File: src/rtl/demux_1_2_stream.sv
// -----------------------------------------------------------------------------
// demux_1_2_stream
//   Steers one valid/ready input stream to one of two output channels
//   (A when in_sel_i=0, B when in_sel_i=1). Each channel has its own FIFO, so
//   back-pressure on one channel blocks only the beats addressed to it.
//   Each channel also has a free-running beat counter of delivered (popped)
//   beats for link debug.
//
// Parameters
//   WIDTH  data width of the input and both outputs
//   DEPTH  entries per channel FIFO (power of two, >= 2)
//   CNT_W  width of each channel beat counter
//
// Ports
//   clk_i       single clock, rising edge
//   rst_i       asynchronous, active-high reset
//   in_data_i   input beat data
//   in_sel_i    destination: 0 = A, 1 = B
//   in_valid_i  input beat valid
//   in_ready_o  beat is accepted this cycle (combinational on selected FIFO)
//   a_data_o    channel A head data
//   a_valid_o   channel A FIFO non-empty
//   a_ready_i   channel A consumer ready
//   b_data_o    channel B head data
//   b_valid_o   channel B FIFO non-empty
//   b_ready_i   channel B consumer ready
//   a_count_o   beats delivered on A (wraps)
//   b_count_o   beats delivered on B (wraps)
// -----------------------------------------------------------------------------
module demux_1_2_stream #(
  parameter int WIDTH = 8,
  parameter int DEPTH = 2,
  parameter int CNT_W = 16
) (
  input  logic             clk_i,
  input  logic             rst_i,
  input  logic [WIDTH-1:0] in_data_i,
  input  logic             in_sel_i,
  input  logic             in_valid_i,
  output logic             in_ready_o,
  output logic [WIDTH-1:0] a_data_o,
  output logic             a_valid_o,
  input  logic             a_ready_i,
  output logic [WIDTH-1:0] b_data_o,
  output logic             b_valid_o,
  input  logic             b_ready_i,
  output logic [CNT_W-1:0] a_count_o,
  output logic [CNT_W-1:0] b_count_o
);

  localparam int AW = $clog2(DEPTH);
  localparam logic [AW:0]    PTR_ONE = {{AW{1'b0}}, 1'b1};
  localparam logic [CNT_W-1:0] CNT_ONE = {{(CNT_W-1){1'b0}}, 1'b1};

  // Channel A storage and pointers (one extra MSB to tell full from empty)
  logic [WIDTH-1:0] mem_a_q [DEPTH];
  logic [AW:0]      wr_a_q, wr_a_d;
  logic [AW:0]      rd_a_q, rd_a_d;
  logic [CNT_W-1:0] cnt_a_q, cnt_a_d;

  // Channel B storage and pointers
  logic [WIDTH-1:0] mem_b_q [DEPTH];
  logic [AW:0]      wr_b_q, wr_b_d;
  logic [AW:0]      rd_b_q, rd_b_d;
  logic [CNT_W-1:0] cnt_b_q, cnt_b_d;

  logic full_a, empty_a, push_a, pop_a;
  logic full_b, empty_b, push_b, pop_b;

  // ---------------------------------------------------------------------------
  // Status flags, derived only from registered pointers
  // ---------------------------------------------------------------------------
  always_comb begin
    full_a  = (wr_a_q[AW] != rd_a_q[AW]) && (wr_a_q[AW-1:0] == rd_a_q[AW-1:0]);
    empty_a = (wr_a_q == rd_a_q);
    full_b  = (wr_b_q[AW] != rd_b_q[AW]) && (wr_b_q[AW-1:0] == rd_b_q[AW-1:0]);
    empty_b = (wr_b_q == rd_b_q);
  end

  // ---------------------------------------------------------------------------
  // Handshakes. A pop this cycle does not free space for a push in the same
  // cycle: in_ready_o sees only the registered full flag.
  // ---------------------------------------------------------------------------
  always_comb begin
    in_ready_o = in_sel_i ? !full_b : !full_a;
    a_valid_o  = !empty_a;
    b_valid_o  = !empty_b;
    push_a     = in_valid_i && in_ready_o && !in_sel_i;
    push_b     = in_valid_i && in_ready_o &&  in_sel_i;
    pop_a      = a_valid_o && a_ready_i;
    pop_b      = b_valid_o && b_ready_i;
  end

  // Head of each FIFO; stale contents when empty
  always_comb begin
    a_data_o  = mem_a_q[rd_a_q[AW-1:0]];
    b_data_o  = mem_b_q[rd_b_q[AW-1:0]];
    a_count_o = cnt_a_q;
    b_count_o = cnt_b_q;
  end

  // ---------------------------------------------------------------------------
  // Next-state for pointers and counters
  // ---------------------------------------------------------------------------
  always_comb begin
    wr_a_d  = wr_a_q;
    rd_a_d  = rd_a_q;
    cnt_a_d = cnt_a_q;
    if (push_a) wr_a_d = wr_a_q + PTR_ONE;
    if (pop_a) begin
      rd_a_d  = rd_a_q + PTR_ONE;
      cnt_a_d = cnt_a_q + CNT_ONE;
    end
  end

  always_comb begin
    wr_b_d  = wr_b_q;
    rd_b_d  = rd_b_q;
    cnt_b_d = cnt_b_q;
    if (push_b) wr_b_d = wr_b_q + PTR_ONE;
    if (pop_b) begin
      rd_b_d  = rd_b_q + PTR_ONE;
      cnt_b_d = cnt_b_q + CNT_ONE;
    end
  end

  // ---------------------------------------------------------------------------
  // State registers
  // ---------------------------------------------------------------------------
  always_ff @(posedge clk_i or posedge rst_i) begin
    if (rst_i) begin
      wr_a_q  <= '0;
      rd_a_q  <= '0;
      cnt_a_q <= '0;
      wr_b_q  <= '0;
      rd_b_q  <= '0;
      cnt_b_q <= '0;
    end else begin
      wr_a_q  <= wr_a_d;
      rd_a_q  <= rd_a_d;
      cnt_a_q <= cnt_a_d;
      wr_b_q  <= wr_b_d;
      rd_b_q  <= rd_b_d;
      cnt_b_q <= cnt_b_d;
    end
  end

  // Storage is cleared on reset so the head data reads 0 out of reset
  always_ff @(posedge clk_i or posedge rst_i) begin
    if (rst_i) begin
      for (int unsigned i = 0; i < DEPTH; i++) begin
        mem_a_q[i] <= '0;
        mem_b_q[i] <= '0;
      end
    end else begin
      if (push_a) mem_a_q[wr_a_q[AW-1:0]] <= in_data_i;
      if (push_b) mem_b_q[wr_b_q[AW-1:0]] <= in_data_i;
    end
  end

endmodule

File: config.mk
export PLATFORM = ihp-sg13g2
export DESIGN_NAME = demux_1_2_stream
export DESIGN_NICKNAME = d
export VERILOG_FILES = /design/src/rtl/demux_1_2_stream.sv
export SDC_FILE = /design/constraint.sdc
export NUM_CORES = 1
export LEC_CHECK = 0
export ABC_AREA = 1
export BUFFER_PORTS_ARGS = -buffer_cell sg13g2_buf_2
export CELL_PAD_IN_SITES_DETAIL_PLACEMENT = 0
export CELL_PAD_IN_SITES_GLOBAL_PLACEMENT = 1
export CORE_MARGIN = 17
export CORE_UTILIZATION = 25
export DETAILED_ROUTE_END_ITERATION = 6
export GPL_ROUTABILITY_DRIVEN = 0
export PLACE_DENSITY = 0.59
export SLEW_MARGIN = 20
export SYNTH_ARGS = -nofsm -noshare
export SYNTH_HDL_FRONTEND = slang
export SYNTH_SLANG_ARGS = --single-unit
export TNS_END_PERCENT = 20
File: constraint.sdc
create_clock -name clk_i -period 1.88 [get_ports clk_i]
set_input_delay 0.376 -clock clk_i [delete_from_list [all_inputs] [get_ports clk_i]]
set_output_delay 0.376 -clock clk_i [all_outputs]
set_load 0.05 [all_outputs]
File: ihp-sg13g2_excerpts/config.mk
# From ihp-sg13g2/config.mk (excerpt)
# The design's config.mk overrides what is set with ?=.
export DONT_USE_CELLS += \
sg13g2_lgcp_1 \
sg13g2_sighold \
sg13g2_slgcp_1 \
sg13g2_dfrbp_2
export IO_PLACER_V ?= Metal2
export IO_PLACER_H ?= Metal3
export MIN_ROUTING_LAYER    ?= Metal2
export MAX_ROUTING_LAYER    ?= Metal5
File: ihp-sg13g2_excerpts/tech.lef
# From ihp-sg13g2/lef/sg13g2_tech.lef (excerpt)
LAYER Metal2
  TYPE ROUTING ;
  DIRECTION VERTICAL ;
  PITCH 0.48 ;
  WIDTH 0.20 ;
END Metal2
LAYER Metal3
  TYPE ROUTING ;
  DIRECTION HORIZONTAL ;
  PITCH 0.42 ;
  WIDTH 0.20 ;
END Metal3
LAYER Metal4
  TYPE ROUTING ;
  DIRECTION VERTICAL ;
  PITCH 0.48 ;
  WIDTH 0.20 ;
END Metal4
LAYER Metal5
  TYPE ROUTING ;
  DIRECTION HORIZONTAL ;
  PITCH 0.42 ;
  WIDTH 0.20 ;
END Metal5
# From ihp-sg13g2/lef/sg13g2_stdcell.lef (excerpt)
SITE CoreSite
  CLASS CORE ;
  SIZE 0.48 BY 3.78 ;
END CoreSite
File: ihp-sg13g2_excerpts/setRC.tcl
# From ihp-sg13g2/setRC.tcl (excerpt)
# Resistance in kohm and capacitance in pF, per um of wire. Final timing uses extracted values instead.
set_layer_rc -layer Metal2 -resistance 2.53519E-03 -capacitance 1.69121E-04
set_layer_rc -layer Metal3 -resistance 1.54329E-03 -capacitance 1.82832E-04
set_layer_rc -layer Metal4 -resistance 6.31424E-04 -capacitance 1.66454E-04
set_layer_rc -layer Metal5 -resistance 6.84051E-04 -capacitance 8.57431E-05
set_wire_rc -signal -resistance 2.07259E-03 -capacitance 1.73072E-04
set_wire_rc -clock -resistance 2.48603E-03 -capacitance 1.44812E-04
File: ihp-sg13g2_excerpts/cells.lib
/* Excerpt of the cell library that the flow read, with its values unchanged. Cells: for some kinds
   of gate, the type with the most instances after synthesis of run 1. Some cells of the worst setup
   path after layout of run 1 are included. Some of that path's arcs have their delay table, with
   only the index points near the path's slews and loads. Where several tables fit an arc's edges,
   the slowest sets its delay; tables that set no delay on this path are left out. The other tables
   are samples, cut to their first index points. Everything else is left out. */
/* ihp-sg13g2/lib/sg13g2_stdcell_typ_1p20V_25C.lib */
library (sg13g2_stdcell_typ_1p20V_25C) {
  delay_model : table_lookup;
  capacitive_load_unit (1,pf);
  leakage_power_unit : "1pW";
  time_unit : "1ns";
  voltage_unit : "1V";
  input_threshold_pct_fall : 50;
  input_threshold_pct_rise : 50;
  nom_temperature : 25;
  nom_voltage : 1.2;
  output_threshold_pct_fall : 50;
  output_threshold_pct_rise : 50;
  slew_lower_threshold_pct_fall : 20;
  slew_lower_threshold_pct_rise : 20;
  slew_upper_threshold_pct_fall : 80;
  slew_upper_threshold_pct_rise : 80;
  operating_conditions (sg13g2_stdcell_typ_1p20V_25C) {
    process : 1;
    temperature : 25;
    voltage : 1.2;
  }
  lu_table_template (TIMING_DELAY_7x7ds1) {
    variable_1 : input_net_transition;
    variable_2 : total_output_net_capacitance;
  }
  power_lut_template (passive_POWER_7x1ds1) {
    variable_1 : input_transition_time;
  }
  cell (sg13g2_buf_1) {
    area : 7.2576;
    pin (X) {
      direction : "output";
      function : "A";
      timing () {
        related_pin : "A";
        timing_sense : positive_unate;
        timing_type : combinational;
        cell_rise (TIMING_DELAY_7x7ds1) {
          index_1 ("0.0966, 0.174");
          index_2 ("0.0648, 0.108, 0.18");
          values ( \
            "0.26469, 0.385024, 0.585176", \
            "0.286279, 0.406452, 0.606907" \
          );
        }
      }
    }
    pin (A) {
      direction : "input";
      capacitance : 0.00226339;
    }
  }
  cell (sg13g2_buf_2) {
    area : 9.072;
    pin (X) {
      direction : "output";
      function : "A";
      timing () {
        related_pin : "A";
        timing_sense : positive_unate;
        timing_type : combinational;
        cell_fall (TIMING_DELAY_7x7ds1) {
          index_1 ("0.0186, 0.0966, 0.174");
          index_2 ("0.0468, 0.078, 0.1296");
          values ( \
            "0.122568, 0.157706, 0.215185", \
            "0.160149, 0.195372, 0.252816", \
            "0.185907, 0.221283, 0.278717" \
          );
        }
      }
    }
    pin (A) {
      direction : "input";
      capacitance : 0.00261926;
    }
  }
  cell (sg13g2_dfrbpq_1) {
    area : 48.9888;
    cell_leakage_power : 510.516;
    pin (Q) {
      direction : "output";
      function : "IQ";
      timing () {
        related_pin : "CLK";
        timing_sense : non_unate;
        timing_type : rising_edge;
        cell_rise (TIMING_DELAY_7x7ds1) {
          index_1 ("0.0186, 0.0966, 0.174");
          index_2 ("0.001, 0.0234");
          values ( \
            "0.156312, 0.221556", \
            "0.193883, 0.259702", \
            "0.219552, 0.28525" \
          );
        }
      }
    }
    pin (CLK) {
      direction : "input";
      capacitance : 0.00276968;
      internal_power () {
        rise_power (passive_POWER_7x1ds1) {
          index_1 ("0.0186, 0.0966");
          values ( \
            "0.0110468, 0.0106605" \
          );
        }
      }
    }
    pin (D) {
      direction : "input";
      capacitance : 0.00141962;
    }
    pin (RESET_B) {
      direction : "input";
      capacitance : 0.00508666;
    }
    ff (IQ,IQN) {
      clear : "RESET_B'";
      clocked_on : "CLK";
      next_state : "D";
    }
  }
  cell (sg13g2_inv_1) {
    area : 5.4432;
    cell_leakage_power : 63.0032;
    pin (Y) {
      direction : "output";
      function : "!(A)";
    }
    pin (A) {
      direction : "input";
      capacitance : 0.00286745;
    }
  }
  cell (sg13g2_mux2_1) {
    area : 18.144;
    pin (X) {
      direction : "output";
      function : "(!S*A0)+(S*A1)";
      timing () {
        related_pin : "S";
        timing_sense : negative_unate;
        timing_type : combinational;
        when : "(A0 * !A1)";
        cell_fall (TIMING_DELAY_7x7ds1) {
          index_1 ("0.174, 0.3294");
          index_2 ("0.001, 0.0234");
          values ( \
            "0.193266, 0.259153", \
            "0.223782, 0.289763" \
          );
        }
      }
    }
    pin (A0) {
      direction : "input";
      capacitance : 0.00278055;
    }
    pin (A1) {
      direction : "input";
      capacitance : 0.00288461;
    }
    pin (S) {
      direction : "input";
      capacitance : 0.00505031;
    }
  }
  cell (sg13g2_nand2_1) {
    area : 7.2576;
    cell_leakage_power : 81.2456;
    pin (Y) {
      direction : "output";
      function : "!(A*B)";
    }
    pin (A) {
      direction : "input";
      capacitance : 0.00288593;
    }
    pin (B) {
      direction : "input";
      capacitance : 0.00297812;
    }
  }
  cell (sg13g2_o21ai_1) {
    area : 9.072;
    cell_leakage_power : 126.64;
    pin (Y) {
      direction : "output";
      function : "!((A1+A2)*B1)";
    }
    pin (A1) {
      direction : "input";
      capacitance : 0.00337155;
    }
    pin (A2) {
      direction : "input";
      capacitance : 0.0033406;
    }
    pin (B1) {
      direction : "input";
      capacitance : 0.00320963;
    }
  }
  cell (sg13g2_xnor2_1) {
    area : 14.5152;
    cell_leakage_power : 194.767;
    pin (Y) {
      direction : "output";
      function : "!(A^B)";
    }
    pin (A) {
      direction : "input";
      capacitance : 0.00562179;
    }
    pin (B) {
      direction : "input";
      capacitance : 0.00508831;
    }
  }
}
* Word-level counts from Yosys, hierarchy flattened
Index checks and enable logic that the tools add are counted.
** Operators by class
- $add $sub $neg :: 6
- Order comparisons :: 6
- Equality and inequality tests :: 6
- Multiplexer cells :: 13
- Bitwise gates (word level) :: 4
- Reduce and logical (&&, ||, !) cells :: 14
** Operator list (number)
- 8-bit 2-to-1 mux :: 8
- 16-bit by 1-bit adder with 16-bit output (second input constant) :: 2
- 16-bit bitwise mux :: 2
- 8-bit demux with 1-bit select :: 2
- 1-bit logical AND :: 9
- 2-bit by 1-bit adder with 2-bit output (second input constant) :: 4
- 2-bit >= comparator (second input constant) :: 4
- 1-bit NOT with 2-bit output :: 4
- 1-bit logical NOT :: 5
- 2-bit equality test :: 2
- 2-bit by 1-bit less-than comparator with 1-bit output (second input constant) :: 2
- 1-bit equality test :: 2
- 1-bit inequality test :: 2
- 1-bit 2-to-1 mux :: 1
** Word-level totals
- Register bits :: 72
- Input port bits :: 14
- Output and inout port bits :: 51

* Longest topological paths before layout
Gate-level depths: netlist of run 1.
- Depth in word-level cells :: 6
- Mapped depth :: 9

* Least setup slack after synthesis of run 1
OpenSTA, ideal clock, no wires.
- Path kind :: input port to flip-flop
- From :: input in_sel_i
- To :: register wr_b_q[1]
- Arrival :: 1.435 ns
- Path slack :: 0.322 ns
- Stages on the path :: 8
- Path buffers :: 1
- Path through :: inv_1 nor2_1 a22oi_1 nand2_1 nor2_1 nand2_2 buf_4 xnor2_1
** Between the ends
- Longest elaborated chain between the ends :: 3
** Ends and longest elaborated chain
- start, declared :: RTL line 38 : input logic in_sel_i,
- 1-bit 2-to-1 mux :: RTL line 85 : in_ready_o = in_sel_i ? !full_b : !full_a;
- via in_ready_o :: RTL line 40 : output logic in_ready_o,
- 1-bit logical AND (2 in series) :: RTL line 89 : push_b = in_valid_i && in_ready_o && in_sel_i;
- end signal, assigned :: RTL line 142 : wr_b_q <= wr_b_d;
- end, declared :: RTL line 63 : logic [AW:0] wr_b_q, wr_b_d;
The timed path passes the listed nets, and every way through them passes these cells.
A chain may end at the register's enable or synchronous reset.

* Final worst setup path of run 1
- From :: register rd_a_q[0]
- To :: output a_data_o[7]
** Between the ends
- Longest elaborated chain between the ends :: 4
** Ends and longest elaborated chain
- start, declared :: RTL line 58 : logic [AW:0] rd_a_q, rd_a_d;
- start signal, assigned :: RTL line 140 : rd_a_q <= rd_a_d;
- 1-bit NOT with 2-bit output (not written as such) :: RTL line 96 : a_data_o = mem_a_q[rd_a_q[AW-1:0]];
- 8-bit 2-to-1 mux (not written as such) (3 in series) :: RTL line 96
- end, declared :: RTL line 41 : output logic [WIDTH-1:0] a_data_o,
No other way between the ends. The select of a mux whose other input is x is not followed.

* Use of the excerpt's cells after synthesis of run 1
** Cells by type
- dfrbpq_1 :: number 72, total area 3527.2 µm²
- nand2_1 :: number 51, total area 370.1 µm²
- o21ai_1 :: number 32, total area 290.3 µm²
- xnor2_1 :: number 30, total area 435.5 µm²
- inv_1 :: number 26, total area 141.5 µm²
- mux2_1 :: number 16, total area 290.3 µm²
- buf_2 :: number 2, total area 18.1 µm²
- buf_1 :: number 2, total area 14.5 µm²
- other types (12) :: number 65, total area 671.3 µm²
- all cells :: number 296, total area 5758.9 µm²

* Slew, load and delay along the final worst setup path of run 1
Extracted parasitics: loads include the wires, and delays are computed at the effective capacitance, not at the whole load.
** Launch
- Path kind :: flip-flop to output port
- Clock arrival at the launching flip-flop :: 0.2886 ns
** Arcs
- dfrbpq_1 :: timing arc CLK -> Q, edge in and out rise -> rise, wire delay to the input 0.0000 ns, input slew 0.0272 ns, fanout 4, load 0.0222 pF, arc delay 0.2220 ns
- buf_1 :: timing arc A -> X, edge in and out rise -> rise, wire delay to the input 0.0002 ns, input slew 0.0969 ns, fanout 8, load 0.0657 pF, arc delay 0.2666 ns
- mux2_1 :: timing arc S -> X, edge in and out rise -> fall, wire delay to the input 0.0006 ns, input slew 0.2712 ns, fanout 1, load 0.0102 pF, arc delay 0.2392 ns
- buf_2 :: timing arc A -> X, edge in and out fall -> fall, wire delay to the input 0.0002 ns, input slew 0.0542 ns, fanout 1, load 0.0562 pF, arc delay 0.1495 ns
** End of the path
- Arrival :: 1.1682 ns
- Data required time :: 1.5040 ns
- Path slack :: 0.3358 ns

==> summary.md, run 1 <==
| Metric | Value |
|---|---|
| Longest Clk Path Bufs | `2` |
| Crit path capture | `a_data_o[7]` |
| R2R Path End | `b_count_o[15]$_DFFE_PP0P_` |
| Failing checks | `max-fanout violations` |
| Inserted tap cell count | `0` |
| Endpoints failing setup | `0` |
| First-pass GRT wire length | `16830 um` |
| Crit Path Category | `reg2out` |
| Share of layout cells above drive strength 1 | `24.26%` |
| Ports | `65` |
| Area delta synth->final | `26.21%` |
| Initial antenna violation count | `0` |
| Synth Register Bits | `72` |
| Xor/xnor share of the synthesized area | `9.578%` |
| DP Area | `0.006476 mm^2` |
| Final hold viol count | `0` |
| Pwr dens | `931.3 mW/mm^2` |
| Static Leak | `0.9837 uW` |
| Synth top area cells | `dfrbpq_1 (61%), xnor2_1 (7.6%), nand2_1 (6.4%), mux2_1 (5.0%), o21ai_1 (5.0%)` |
| CTS sink count | `72` |
| H-tree levels | `4` |
| Critical path's largest stage delay | `0.27 ns` |
| Register clock-pin slew on the reported worst setup and hold paths | `0.03 ns` |
| WL Metal2 | `5649 um` |
| Drt pass-1 iters | `4` |
| Crit. End Element | `primary output` |
| CTS Hold Bufs | `0` |
| CP max-delay cell | `buf_1` |
| CP bufs+invs | `2` |
| Die span in y | `185.8 um` |
| Top sig layer | `Metal4` |
| Routed length on Metal4 | `100 um` |
| Setup TNS Final | `0 ns` |
| Max VDD drop | `12.85 mV` |
| Max Cap Viol | `0` |
| Run status | `complete, but fails checks` |
| Filler Cell Count | `1451` |
| Largest family of logic cells by synthesized area | `simple AND/OR/NAND/NOR gates` |
| Wire length on Metal3 | `5083 um` |
| TritonCTS clock tree | `done` |
| Vias per inst | `5.614` |
| Depth of the most critical reg-to-reg path | `8` |
| Design area | `0.007268 mm^2` |
| RSZ-0062 raised after global routing | `false` |
| Least-Margin Pin Slew | `0.2713 ns` |
| Worst EP required | `1.50 ns` |
| Ant diodes | `0` |
| Post-Synthesis Cells | `296` |
| Critical path peak fanout | `8` |
| Reg-to-Reg Start | `b_count_o[0]$_DFFE_PP0P_` |
| Crit. path cell count | `3` |
| DP HPWL | `8385 um` |
| Worst clock skew | `0.003666 ns` |
| Vias post-DR | `2268` |
| Period minus WS final | `1.544 ns` |
| Fmax | `0.6476 GHz` |
| Clock buffer count from CTS | `17` |
| Resize count post-CTS | `0` |
| Drt first-iter violations | `117` |
| GRT overflow | `0` |
| Vias in the first global route | `2475` |
| GRT Total Usage | `4.452%` |
| CP Data Arrival Time | `1.17 ns` |
| Routed length per instance | `26.82 um` |
| Worst setup SP type | `flop` |
| Antenna-violating nets left | `0` |
| Syn avg cell area | `19.46 um^2` |
| Worst-path cell chain | `buf_1 > mux2_1 > buf_2` |
| Syn nets | `310` |
| Root buf cell | `buf_8` |
| Area of the die | `0.03451 mm^2` |
| Yosys top cell area share | `61.25%` |
| Post-synthesis mux area share | `5.041%` |
| Worst-skew pair later-pin latency | `0.29 ns` |
| Critical Path Source | `rd_a_q[0]$_DFFE_PP0P_` |
| Post-synthesis compound-gate area fraction | `5.544%` |
| Largest net degree at the start of global routing | `17` |
| HP Class | `reg2reg` |
| Area leader, netlist | `dfrbpq_1` |
| Crit share post-route | `82.14%` |
| Syn. warnings | `1` |
| Post-Syn Area | `0.005759 mm^2` |
| Slew Limit Fails | `0` |
| Post-synthesis simple-gate area fraction | `15.06%` |
| Slew margin rel. | `89.18%` |
| Delay-heaviest family, CP | `buffers and inverters` |
| Port Buffers | `64` |
| Max-fanout violation count | `1` |
| Total wire length | `10830 um` |
| Reg2reg setup slack | `0.44 ns` |
| Row count | `39` |
| Final net count | `412` |
| Sequential fraction of the synthesis area | `61.25%` |
| Core Area | `0.02229 mm^2` |
| Setup Buffers After CTS | `0` |
| DRC | `0` |
| Initial core utilization | `25.84%` |
| Distinct cells, synth | `20` |
| Die Span X | `185.8 um` |
## routing by layer
layer   track usage [%]  up-vias
Metal1                -     1231
Metal3            7.383       10
Metal5                0        -
Metal2            10.78     1027
Metal4                0        0
## cell usage after synthesis
| cell | n |
|---|---|
| nor2_1 | 16 |
| o21ai_1 | 32 |
| buf_2 | 2 |
| nand2_2 | 10 |
| xor2_1 | 8 |
| buf_4 | 2 |
| nor3_2 | 4 |
| mux2_1 | 16 |
| a21oi_1 | 2 |
| inv_1 | 26 |
| nor2b_1 | 4 |
| nand4_1 | 2 |
| nand3_1 | 10 |
| nor2_2 | 2 |
| nand2_1 | 51 |
| buf_1 | 2 |
| xnor2_1 | 30 |
| dfrbpq_1 | 72 |
| a22oi_1 | 1 |
| nor3_1 | 4 |
## cell usage in the layout, fill, tap and decap left out, types with 4 or more instances in the layout
cell	Yosys	final
buf_1	2	24
buf_16	0	16
buf_2	2	64
dfrbpq_1	72	72
inv_1	26	34
mux2_1	16	16
nand2_1	51	51
nand2_2	10	10
nand3_1	10	10
nor2_1	16	16
nor2b_1	4	4
nor3_1	4	4
nor3_2	4	4
o21ai_1	32	32
xnor2_1	30	30
xor2_1	8	8
## through the flow
stage                     hold WS [ns]  total power, uW  setup WS (ns)  cells  util (%)
after global placement          0.2783             4982         0.4226    378     29.02
after floorplan                 0.2676             4423        0.04172    296         -
after CTS                       0.2909             6851         0.2999    404     32.61
after detailed placement        0.2827             5002         0.3978    379     29.05
after global routing            0.2960             7096         0.2434    404     32.61
final                           0.2867             6769         0.3358    404     32.61
## cell families (layout without fill, tap and decap cells)
kind of cell,after synthesis,count (layout)
AND/OR/NAND/NOR,103,103
flip-flops,72,72
XOR/XNOR,38,38
AO/OA/AOI/OAI,35,35
buffers and inverters,32,140
multiplexers,16,16
## state kept, by name, summed over array words and instances, names as in the netlist
signal / flops
a_count_o: 16
b_count_o: 16
mem_a_q: 16
mem_b_q: 16
rd_a_q: 2
rd_b_q: 2
wr_a_q: 2
wr_b_q: 2
## power breakdown
group,total (uW),switching (uW),internal (uW)
combinational,1920,1260,655
sequential,3030,240,2790
clock,1820,537,1280
## worst min path at each step
stage	cells after the start	slack [ns]	to	startpoint
floorplan	2	0.27	mem_a_q[10]$_DFFE_PP0P_	mem_a_q[10]$_DFFE_PP0P_
global placement	2	0.28	mem_b_q[7]$_DFFE_PP0P_	mem_b_q[7]$_DFFE_PP0P_
detailed placement	2	0.28	mem_a_q[8]$_DFFE_PP0P_	mem_a_q[8]$_DFFE_PP0P_
CTS	1	0.29	rd_a_q[1]$_DFFE_PP0P_	rd_a_q[1]$_DFFE_PP0P_
global route	3	0.30	rd_a_q[0]$_DFFE_PP0P_	a_ready_i
finish	1	0.29	b_count_o[12]$_DFFE_PP0P_	b_count_o[12]$_DFFE_PP0P_
## final cells by class
cell class / count / area, um^2 / area share (%)
Multi-Input combinational cell: 192 / 2029 / 27.91
Inverter: 26 / 141.5 / 1.947
Sequential cell: 72 / 3527 / 48.53
Clock inverter: 8 / 43.55 / 0.5991
Clock buffer: 17 / 749.3 / 10.31
Timing Repair Buffer: 89 / 778.4 / 10.71
(Power assumes the default switching activity.)
==> inputs of run 2 (changes only) <==
--- a/config.mk
+++ b/config.mk
@@ -13,7 +13,7 @@
 export CORE_UTILIZATION = 25
 export DETAILED_ROUTE_END_ITERATION = 6
 export GPL_ROUTABILITY_DRIVEN = 0
-export PLACE_DENSITY = 0.59
+export PLACE_DENSITY = 0.57
 export SLEW_MARGIN = 20
 export SYNTH_ARGS = -nofsm -noshare
 export SYNTH_HDL_FRONTEND = slang
==> constraint.sdc (replaced) <==
create_clock -name clk_i -period 1.6 [get_ports clk_i]
set_input_delay 0.32 -clock clk_i [delete_from_list [all_inputs] [get_ports clk_i]]
set_output_delay 0.32 -clock clk_i [all_outputs]
set_load 0.05 [all_outputs]
==> run 2 against run 1 <==
Against the previous run: global-route usage shrank 0.22 points; hold slack worse by 0.0060 ns; the run still ends with max-fanout violations unresolved; critical endpoint is now b_data_o[7]; clock skew hardly changed; setup slack got worse by 0.18 ns; highest routed layer is now Metal3; clock-buffer cell count unchanged.
==> summary.md, run 2 (synthesized netlist as in run 1, its figures left out) <==
| Metric | Value |
|---|---|
| Longest Clk Path Bufs | `2 (unchanged)` |
| Worst EP required | `1.28 ns (-0.22 ns)` |
| Vias in the first global route | `2392 (-3.4%)` |
| TritonCTS clock tree | `done` |
| Least-Margin Pin Slew | `0.2475 ns (-0.02377 ns)` |
| DP HPWL | `8014 um (-4.4%)` |
| Final net count | `411 (-0.24%)` |
| Crit. path cell count | `3 (unchanged)` |
| Area of the die | `0.03451 mm^2 (unchanged)` |
| Hold Path Cell Cnt | `3 (+2)` |
| Total wire length | `10460 um (-3.4%)` |
| CP max-delay cell | `buf_1` |
| Worst-skew pair later-pin latency | `0.29 ns (about the same)` |
| HP Class | `in2reg` |
| Worst clock skew | `0.003572 ns (-0.00009367 ns)` |
| Area delta synth->final | `26.15% (about the same)` |
| Drt pass-1 iters | `4 (unchanged)` |
| Worst setup SP type | `flop` |
| Worst-path cell chain | `buf_1 > mux2_1 > buf_2` |
| Max Cap Viol | `0 (unchanged)` |
| Final cell count without fillers | `403 (-0.25%)` |
| Setup TNS Final | `0 ns (unchanged)` |
| Inserted tap cell count | `0 (unchanged)` |
| GRT overflow | `0 (unchanged)` |
| Final setup margin | `0.1538 ns (-0.1820 ns)` |
| Commonest non-fill, non-tap cell in the layout | `dfrbpq_1` |
| Pwr dens | `1090 mW/mm^2 (+17%)` |
| CP Data Arrival Time | `1.13 ns (-0.04 ns)` |
| Routed length per instance | `25.97 um (-3.2%)` |
| Row count | `39 (unchanged)` |
| Critical path peak fanout | `8 (unchanged)` |
| Vias post-DR | `2163 (-4.6%)` |
| Max VDD drop | `12.56 mV (-2.2%)` |
| Fmax | `0.6915 GHz` |
| Root buf cell | `buf_8` |
| Slew margin rel. | `90.13% (+0.95 points)` |
| Critical path's largest stage delay | `0.25 ns (-0.02 ns)` |
| Largest net degree at the start of global routing | `17 (unchanged)` |
| Initial antenna violation count | `0 (unchanged)` |
| Crit Path Category | `reg2out` |
| Vias per inst | `5.367 (-4.4%)` |
| GRT Total Usage | `4.235% (-0.22 points)` |
| Final hold viol count | `0 (unchanged)` |
| Final Util | `32.59% (about the same)` |
| Slew Limit Fails | `0 (unchanged)` |
| Max-fanout violation count | `1 (unchanged)` |
| Commonest cells after routing, fill and taps aside | `dfrbpq_1 (72), buf_2 (70), nand2_1 (51), inv_1 (33), o21ai_1 (32)` |
| H-tree levels | `4 (unchanged)` |
| CTS sink count | `72 (unchanged)` |
| Die Span X | `185.8 um (unchanged)` |
| Depth of the most critical reg-to-reg path | `10 (+2)` |
| Endpoints failing setup | `0 (unchanged)` |
| Setup slack at placement | `0.1217 ns (-0.2760 ns)` |
| Placed Instances | `377 (-0.53%)` |
| Delay-heaviest family, CP | `buffers and inverters` |
| DP Area | `0.006463 mm^2 (-0.20%)` |
| Drt first-iter violations | `98 (-16%)` |
| Antenna-violating nets left | `0 (unchanged)` |
| Clock buffer count from CTS | `17 (unchanged)` |
| Ant diodes | `0 (unchanged)` |
| CP bufs+invs | `2 (unchanged)` |
| Initial core utilization | `25.84% (unchanged)` |
| DRC | `0 (unchanged)` |
| Die span in y | `185.8 um (unchanged)` |
| Static Leak | `0.9844 uW (about the same)` |
| First-pass GRT wire length | `16160 um (-4.0%)` |
| Register clock-pin slew on the reported worst setup and hold paths | `0.03 ns (about the same)` |
| Crit share post-route | `90.39%` |
| Crit. End Element | `primary output` |
| Design area | `0.007265 mm^2 (about the same)` |
| Core Area | `0.02229 mm^2 (unchanged)` |
| Failing checks | `max-fanout violations` |
| Port Buffers | `64 (unchanged)` |
| Run status | `complete, but fails checks` |
| Period minus WS final | `1.446 ns` |
| Share of layout cells above drive strength 1 | `26.05% (+1.8 points)` |
| Ports | `65 (unchanged)` |
## run 2: cell count changes in the layout (fill, tap and decap cells not counted)
cell and delta:
buf_1 -7, buf_2 +6, buf_4 +1, buf_8 -1
inv_1 -1, inv_2 +1
## run 2: final cells by class
type / instances / area (um^2)
Clock buffer: 17 / 749.3
Clock inverter: 8 / 43.55
Fill cell: 1455 / 15030
Inverter: 26 / 143.3
Multi-Input combinational cell: 192 / 2029
Sequential cell: 72 / 3527
Timing Repair Buffer: 88 / 772.9
## run 2: final timing paths
| check | from | to | slack, ns |
|---|---|---|---|
| max | rd_b_q[0]$_DFFE_PP0P_ | b_data_o[7] | 0.15 |
| min | in_data_i[3] | mem_a_q[3]$_DFFE_PP0P_ | 0.28 |
| max reg2reg | b_count_o[0]$_DFFE_PP0P_ | b_count_o[15]$_DFFE_PP0P_ | 0.21 |
| min reg2reg | rd_b_q[1]$_DFFE_PP0P_ | rd_b_q[1]$_DFFE_PP0P_ | 0.28 |
| max in group asynchronous | rst_i | mem_a_q[2]$_DFFE_PP0P_ | 0.84 |
| min in group asynchronous | rst_i | a_count_o[11]$_DFFE_PP0P_ | 0.31 |
## run 2: where the power goes
part / internal [uW] / total (uW) / switching (uW)
clock: 1510 / 2140 / 628
combinational: 774 / 2220 / 1450
sequential: 3280 / 3560 / 283
total: 5560 / 7920 / 2360
## run 2: repair_timing
action	4_1_cts	5_1_grt
hold buffers	0	0
endpoints found under the setup margin	0	2
setup buffers	0	1
resized for setup	0	0
## run 2: per-layer routing
layer / part of all wire (%) / wire [um] / GRT usage [%] / vias to the layer above
Metal5: 0 / 0 / 0 / -
Metal4: 0 / 0 / 0 / 0
Metal3: 49 / 5152 / 7.504 / 0
Metal2: 51 / 5311 / 9.637 / 941
Metal1: - / - / - / 1222
## run 2: stage by stage
step | hold slack [ns] | total power (uW)
2_1_floorplan | 0.2676 | 5192
3_3_place_gp | 0.2781 | 5850
3_5_place_dp | 0.2803 | 5861
4_1_cts | 0.2623 | 8040
5_1_grt | 0.2790 | 8306
6_report | 0.2808 | 7919
## run 2: worst register-to-register path: cells and delay by family (launching register included)
kind | cells | stage delay (ns)
buf+inv | 2 | 0.25
flops | 1 | 0.23
simple gates | 8 | 0.80
==> inputs of run 3 (changes only) <==
--- a/config.mk
+++ b/config.mk
@@ -5,7 +5,6 @@
 export SDC_FILE = /design/constraint.sdc
 export NUM_CORES = 1
 export LEC_CHECK = 0
-export ABC_AREA = 1
 export BUFFER_PORTS_ARGS = -buffer_cell sg13g2_buf_2
 export CELL_PAD_IN_SITES_DETAIL_PLACEMENT = 0
 export CELL_PAD_IN_SITES_GLOBAL_PLACEMENT = 1
@@ -13,7 +12,7 @@
 export CORE_UTILIZATION = 25
 export DETAILED_ROUTE_END_ITERATION = 6
 export GPL_ROUTABILITY_DRIVEN = 0
-export PLACE_DENSITY = 0.57
+export PLACE_DENSITY = 0.56
 export SLEW_MARGIN = 20
 export SYNTH_ARGS = -nofsm -noshare
 export SYNTH_HDL_FRONTEND = slang
==> constraint.sdc (replaced) <==
create_clock -name clk_i -period 1.6 [get_ports clk_i]
set_input_delay 0.32 -clock clk_i [delete_from_list [all_inputs] [get_ports clk_i]]
set_output_delay 0.32 -clock clk_i [all_outputs]
set_load 0.02 [all_outputs]
==> run 3 against run 2 <==
Against the previous run: the run still ends with max-fanout violations unresolved; global-route usage rose by 0.078 points; clock skew increased by 0.00077 ns; area after synthesis is 2.5% higher.
==> summary.md, run 3 <==
| Metric | Value |
|---|---|
| Final setup margin | `0.1392 ns (-0.01466 ns)` |
| Area delta synth->final | `24.68%` |
| Reg2reg setup slack | `0.36 ns (+0.15 ns)` |
| Ant diodes | `0 (unchanged)` |
| Failing checks | `max-fanout violations` |
| Port Buffers | `64 (unchanged)` |
| Period minus WS final | `1.461 ns (+0.01466 ns)` |
| Setup TNS Final | `0 ns (unchanged)` |
| RSZ-0062 raised after global routing | `false` |
| Worst clock skew | `0.004345 ns (+0.0007734 ns)` |
| Max VDD drop | `8.285 mV (-34%)` |
| Vias per inst | `5.831 (+8.6%)` |
| Final net count | `363 (-12%)` |
| DRC | `0 (unchanged)` |
| Most common cell in the netlist | `dfrbpq_1` |
| Post-Synthesis Cells | `251 (-15%)` |
| Die Span X | `187.7 um (+1.0%)` |
| Inserted tap cell count | `0 (unchanged)` |
| Slew margin rel. | `87.71% (-2.4 points)` |
| Synth Register Bits | `72 (unchanged)` |
| Vias post-DR | `2070 (-4.3%)` |
| Crit share post-route | `91.30% (+0.92 points)` |
| Distinct cells, synth | `26 (+30%)` |
| Routed length per instance | `30.51 um (+18%)` |
| Row count | `40 (+2.6%)` |
| Commonest non-fill, non-tap cell in the layout | `dfrbpq_1` |
| CP Data Arrival Time | `1.14 ns (about the same)` |
| Antenna-violating nets left | `0 (unchanged)` |
| Least-Margin Pin Slew | `0.3081 ns (+0.06054 ns)` |
| Die span in y | `187.7 um (+1.0%)` |
| Resize count post-CTS | `0 (unchanged)` |
| Worst-path cell chain | `xnor2_1 > nand2b_1 > mux2_1 > buf_2` |
| Initial core utilization | `25.49% (-0.34 points)` |
| Ys flop type | `dfrbpq_1` |
| TritonCTS clock tree | `done` |
| Clock buffer count from CTS | `17 (unchanged)` |
| Area leader, netlist | `dfrbpq_1` |
| Share of layout cells above drive strength 1 | `26.20% (+0.14 points)` |
| Ports | `65 (unchanged)` |
| Core Area | `0.02315 mm^2 (+3.9%)` |
| Total wire length | `10830 um (+3.5%)` |
| DP HPWL | `8290 um (+3.4%)` |
| Drt pass-1 iters | `4 (unchanged)` |
| Run status | `complete, but fails checks` |
| Fmax | `0.6845 GHz (-1.0%)` |
| Yosys top cell area share | `59.76% (-1.5 points)` |
| Slew Limit Fails | `0 (unchanged)` |
| CP max-delay cell | `dfrbpq_1` |
| H-tree levels | `4 (unchanged)` |
| HP Class | `in2reg` |
| GRT overflow | `0 (unchanged)` |
| CTS sink count | `72 (unchanged)` |
| Worst setup SP type | `flop` |
| Critical path's largest stage delay | `0.24 ns (about the same)` |
| Endpoints failing setup | `0 (unchanged)` |
| Drt first-iter violations | `72 (-27%)` |
| Syn. warnings | `1 (unchanged)` |
| Max Cap Viol | `0 (unchanged)` |
| Syn nets | `265 (-15%)` |
| Setup slack at placement | `0.3059 ns (+0.1841 ns)` |
| Sequential fraction of the synthesis area | `59.76% (-1.5 points)` |
| Final hold viol count | `0 (unchanged)` |
| Register clock-pin slew on the reported worst setup and hold paths | `0.03 ns (about the same)` |
| Crit. End Element | `primary output` |
| Worst EP required | `1.28 ns (about the same)` |
| Post-Syn Area | `0.005902 mm^2 (+2.5%)` |
| Syn avg cell area | `23.51 um^2 (+21%)` |
| Commonest cells after routing, fill and taps aside | `dfrbpq_1 (72), buf_2 (67), mux2_1 (49), xnor2_1 (34), buf_1 (21)` |
| Root buf cell | `buf_8` |
| CTS Hold Bufs | `0 (unchanged)` |
| Max-fanout violation count | `1 (unchanged)` |
| Setup Buffers After CTS | `0 (unchanged)` |
| Critical path peak fanout | `5 (-3)` |
| Worst-skew pair later-pin latency | `0.29 ns (about the same)` |
| Longest Clk Path Bufs | `2 (unchanged)` |
| Initial antenna violation count | `0 (unchanged)` |
| Post-synth top cells | `dfrbpq_1 (72), mux2_1 (49), xnor2_1 (34), nand2_1 (12), nand3_1 (12)` |
| Static Leak | `1.034 uW (+5.1%)` |
| GRT Total Usage | `4.313% (+0.078 points)` |
| First-pass GRT wire length | `17040 um (+5.4%)` |
| Pwr dens | `1085 mW/mm^2 (-0.47%)` |
| Synth top area cells | `dfrbpq_1 (60%), mux2_1 (15%), xnor2_1 (8.4%), xor2_1 (2.5%), nand4_1 (1.8%)` |
| Area of the die | `0.03521 mm^2 (+2.0%)` |
| Crit Path Category | `reg2out` |
| Vias in the first global route | `2428 (+1.5%)` |
| Largest net degree at the start of global routing | `17 (unchanged)` |
## run 3: changes by cell type after synthesis, sizes merged, moves of 8 or more
cell and delta:
nand2 -49, mux2 +33, o21ai -31, inv -16
nor2 -14, nand4 +8, nor4 +8
## run 3: cell families after synthesis
group                     share of synthesized area [%]
muxes                                             15.06
AOI/OAI and AO/OA                                 1.137
and+or+nand+nor                                   10.39
DFF                                               59.76
xor gates and xnor gates                          10.82
buffers and inverters                             2.828
## run 3: worst max-delay path, delay by kind of cell, from the launching register on
kind	cells	cell delay, ns
xor+xnor	1	0.21
flops	1	0.24
mux	1	0.15
buf+inv	1	0.11
simple gates	1	0.15
## run 3: layout make-up
type,instances,area (um^2)
clock buffer,17,749.3
sequential,72,3527
clock inverter,8,43.55
multi-input combinational,159,2208
inverter,10,56.25
fill,1503,15790
timing repair buffer,89,774.7
## run 3: metrics by stage
step / power (uW) / instances / cell area, um^2 / util (%) / hold slack (ns)
4_1_cts: 8094 / 355 / 7359 / 31.79 / 0.2252
6_report: 7984 / 355 / 7359 / 31.79 / 0.2521
2_1_floorplan: 5161 / 251 / 5904 / - / 0.2682
3_5_place_dp: 5921 / 330 / 6566 / 28.36 / 0.2711
5_1_grt: 8373 / 355 / 7359 / 31.79 / 0.2244
3_3_place_gp: 5900 / 330 / 6566 / 28.36 / 0.2686
## run 3: path summary, 6_finish.rpt
kind	startpoint	to	cells past startpoint
setup / recovery	wr_a_q[0]$_DFFE_PP0P_	in_ready_o	4
hold / removal	in_data_i[1]	mem_b_q[9]$_DFFE_PP0P_	2
setup reg to reg	wr_a_q[0]$_DFFE_PP0P_	a_count_o[7]$_DFFE_PP0P_	5
max in group asynchronous	rst_i	wr_a_q[0]$_DFFE_PP0P_	4
min in group asynchronous	rst_i	rd_a_q[1]$_DFFE_PP0P_	2
hold reg to reg	b_count_o[15]$_DFFE_PP0P_	b_count_o[15]$_DFFE_PP0P_	1
## run 3: routing by layer
metal / share of wire, % / wire (um) / vias up / global-route usage [%]
Metal1: - / - / 1127 / -
Metal2: 51 / 5490 / 941 / 9.682
Metal3: 49 / 5338 / 2 / 7.756
Metal4: 0.037 / 4 / 0 / 0
Metal5: 0 / 0 / - / 0
## run 3: power breakdown
part	total, uW	internal (uW)	switching, uW
combinational	2090	1040	1050
sequential	3760	3410	351
clock	2140	1510	629
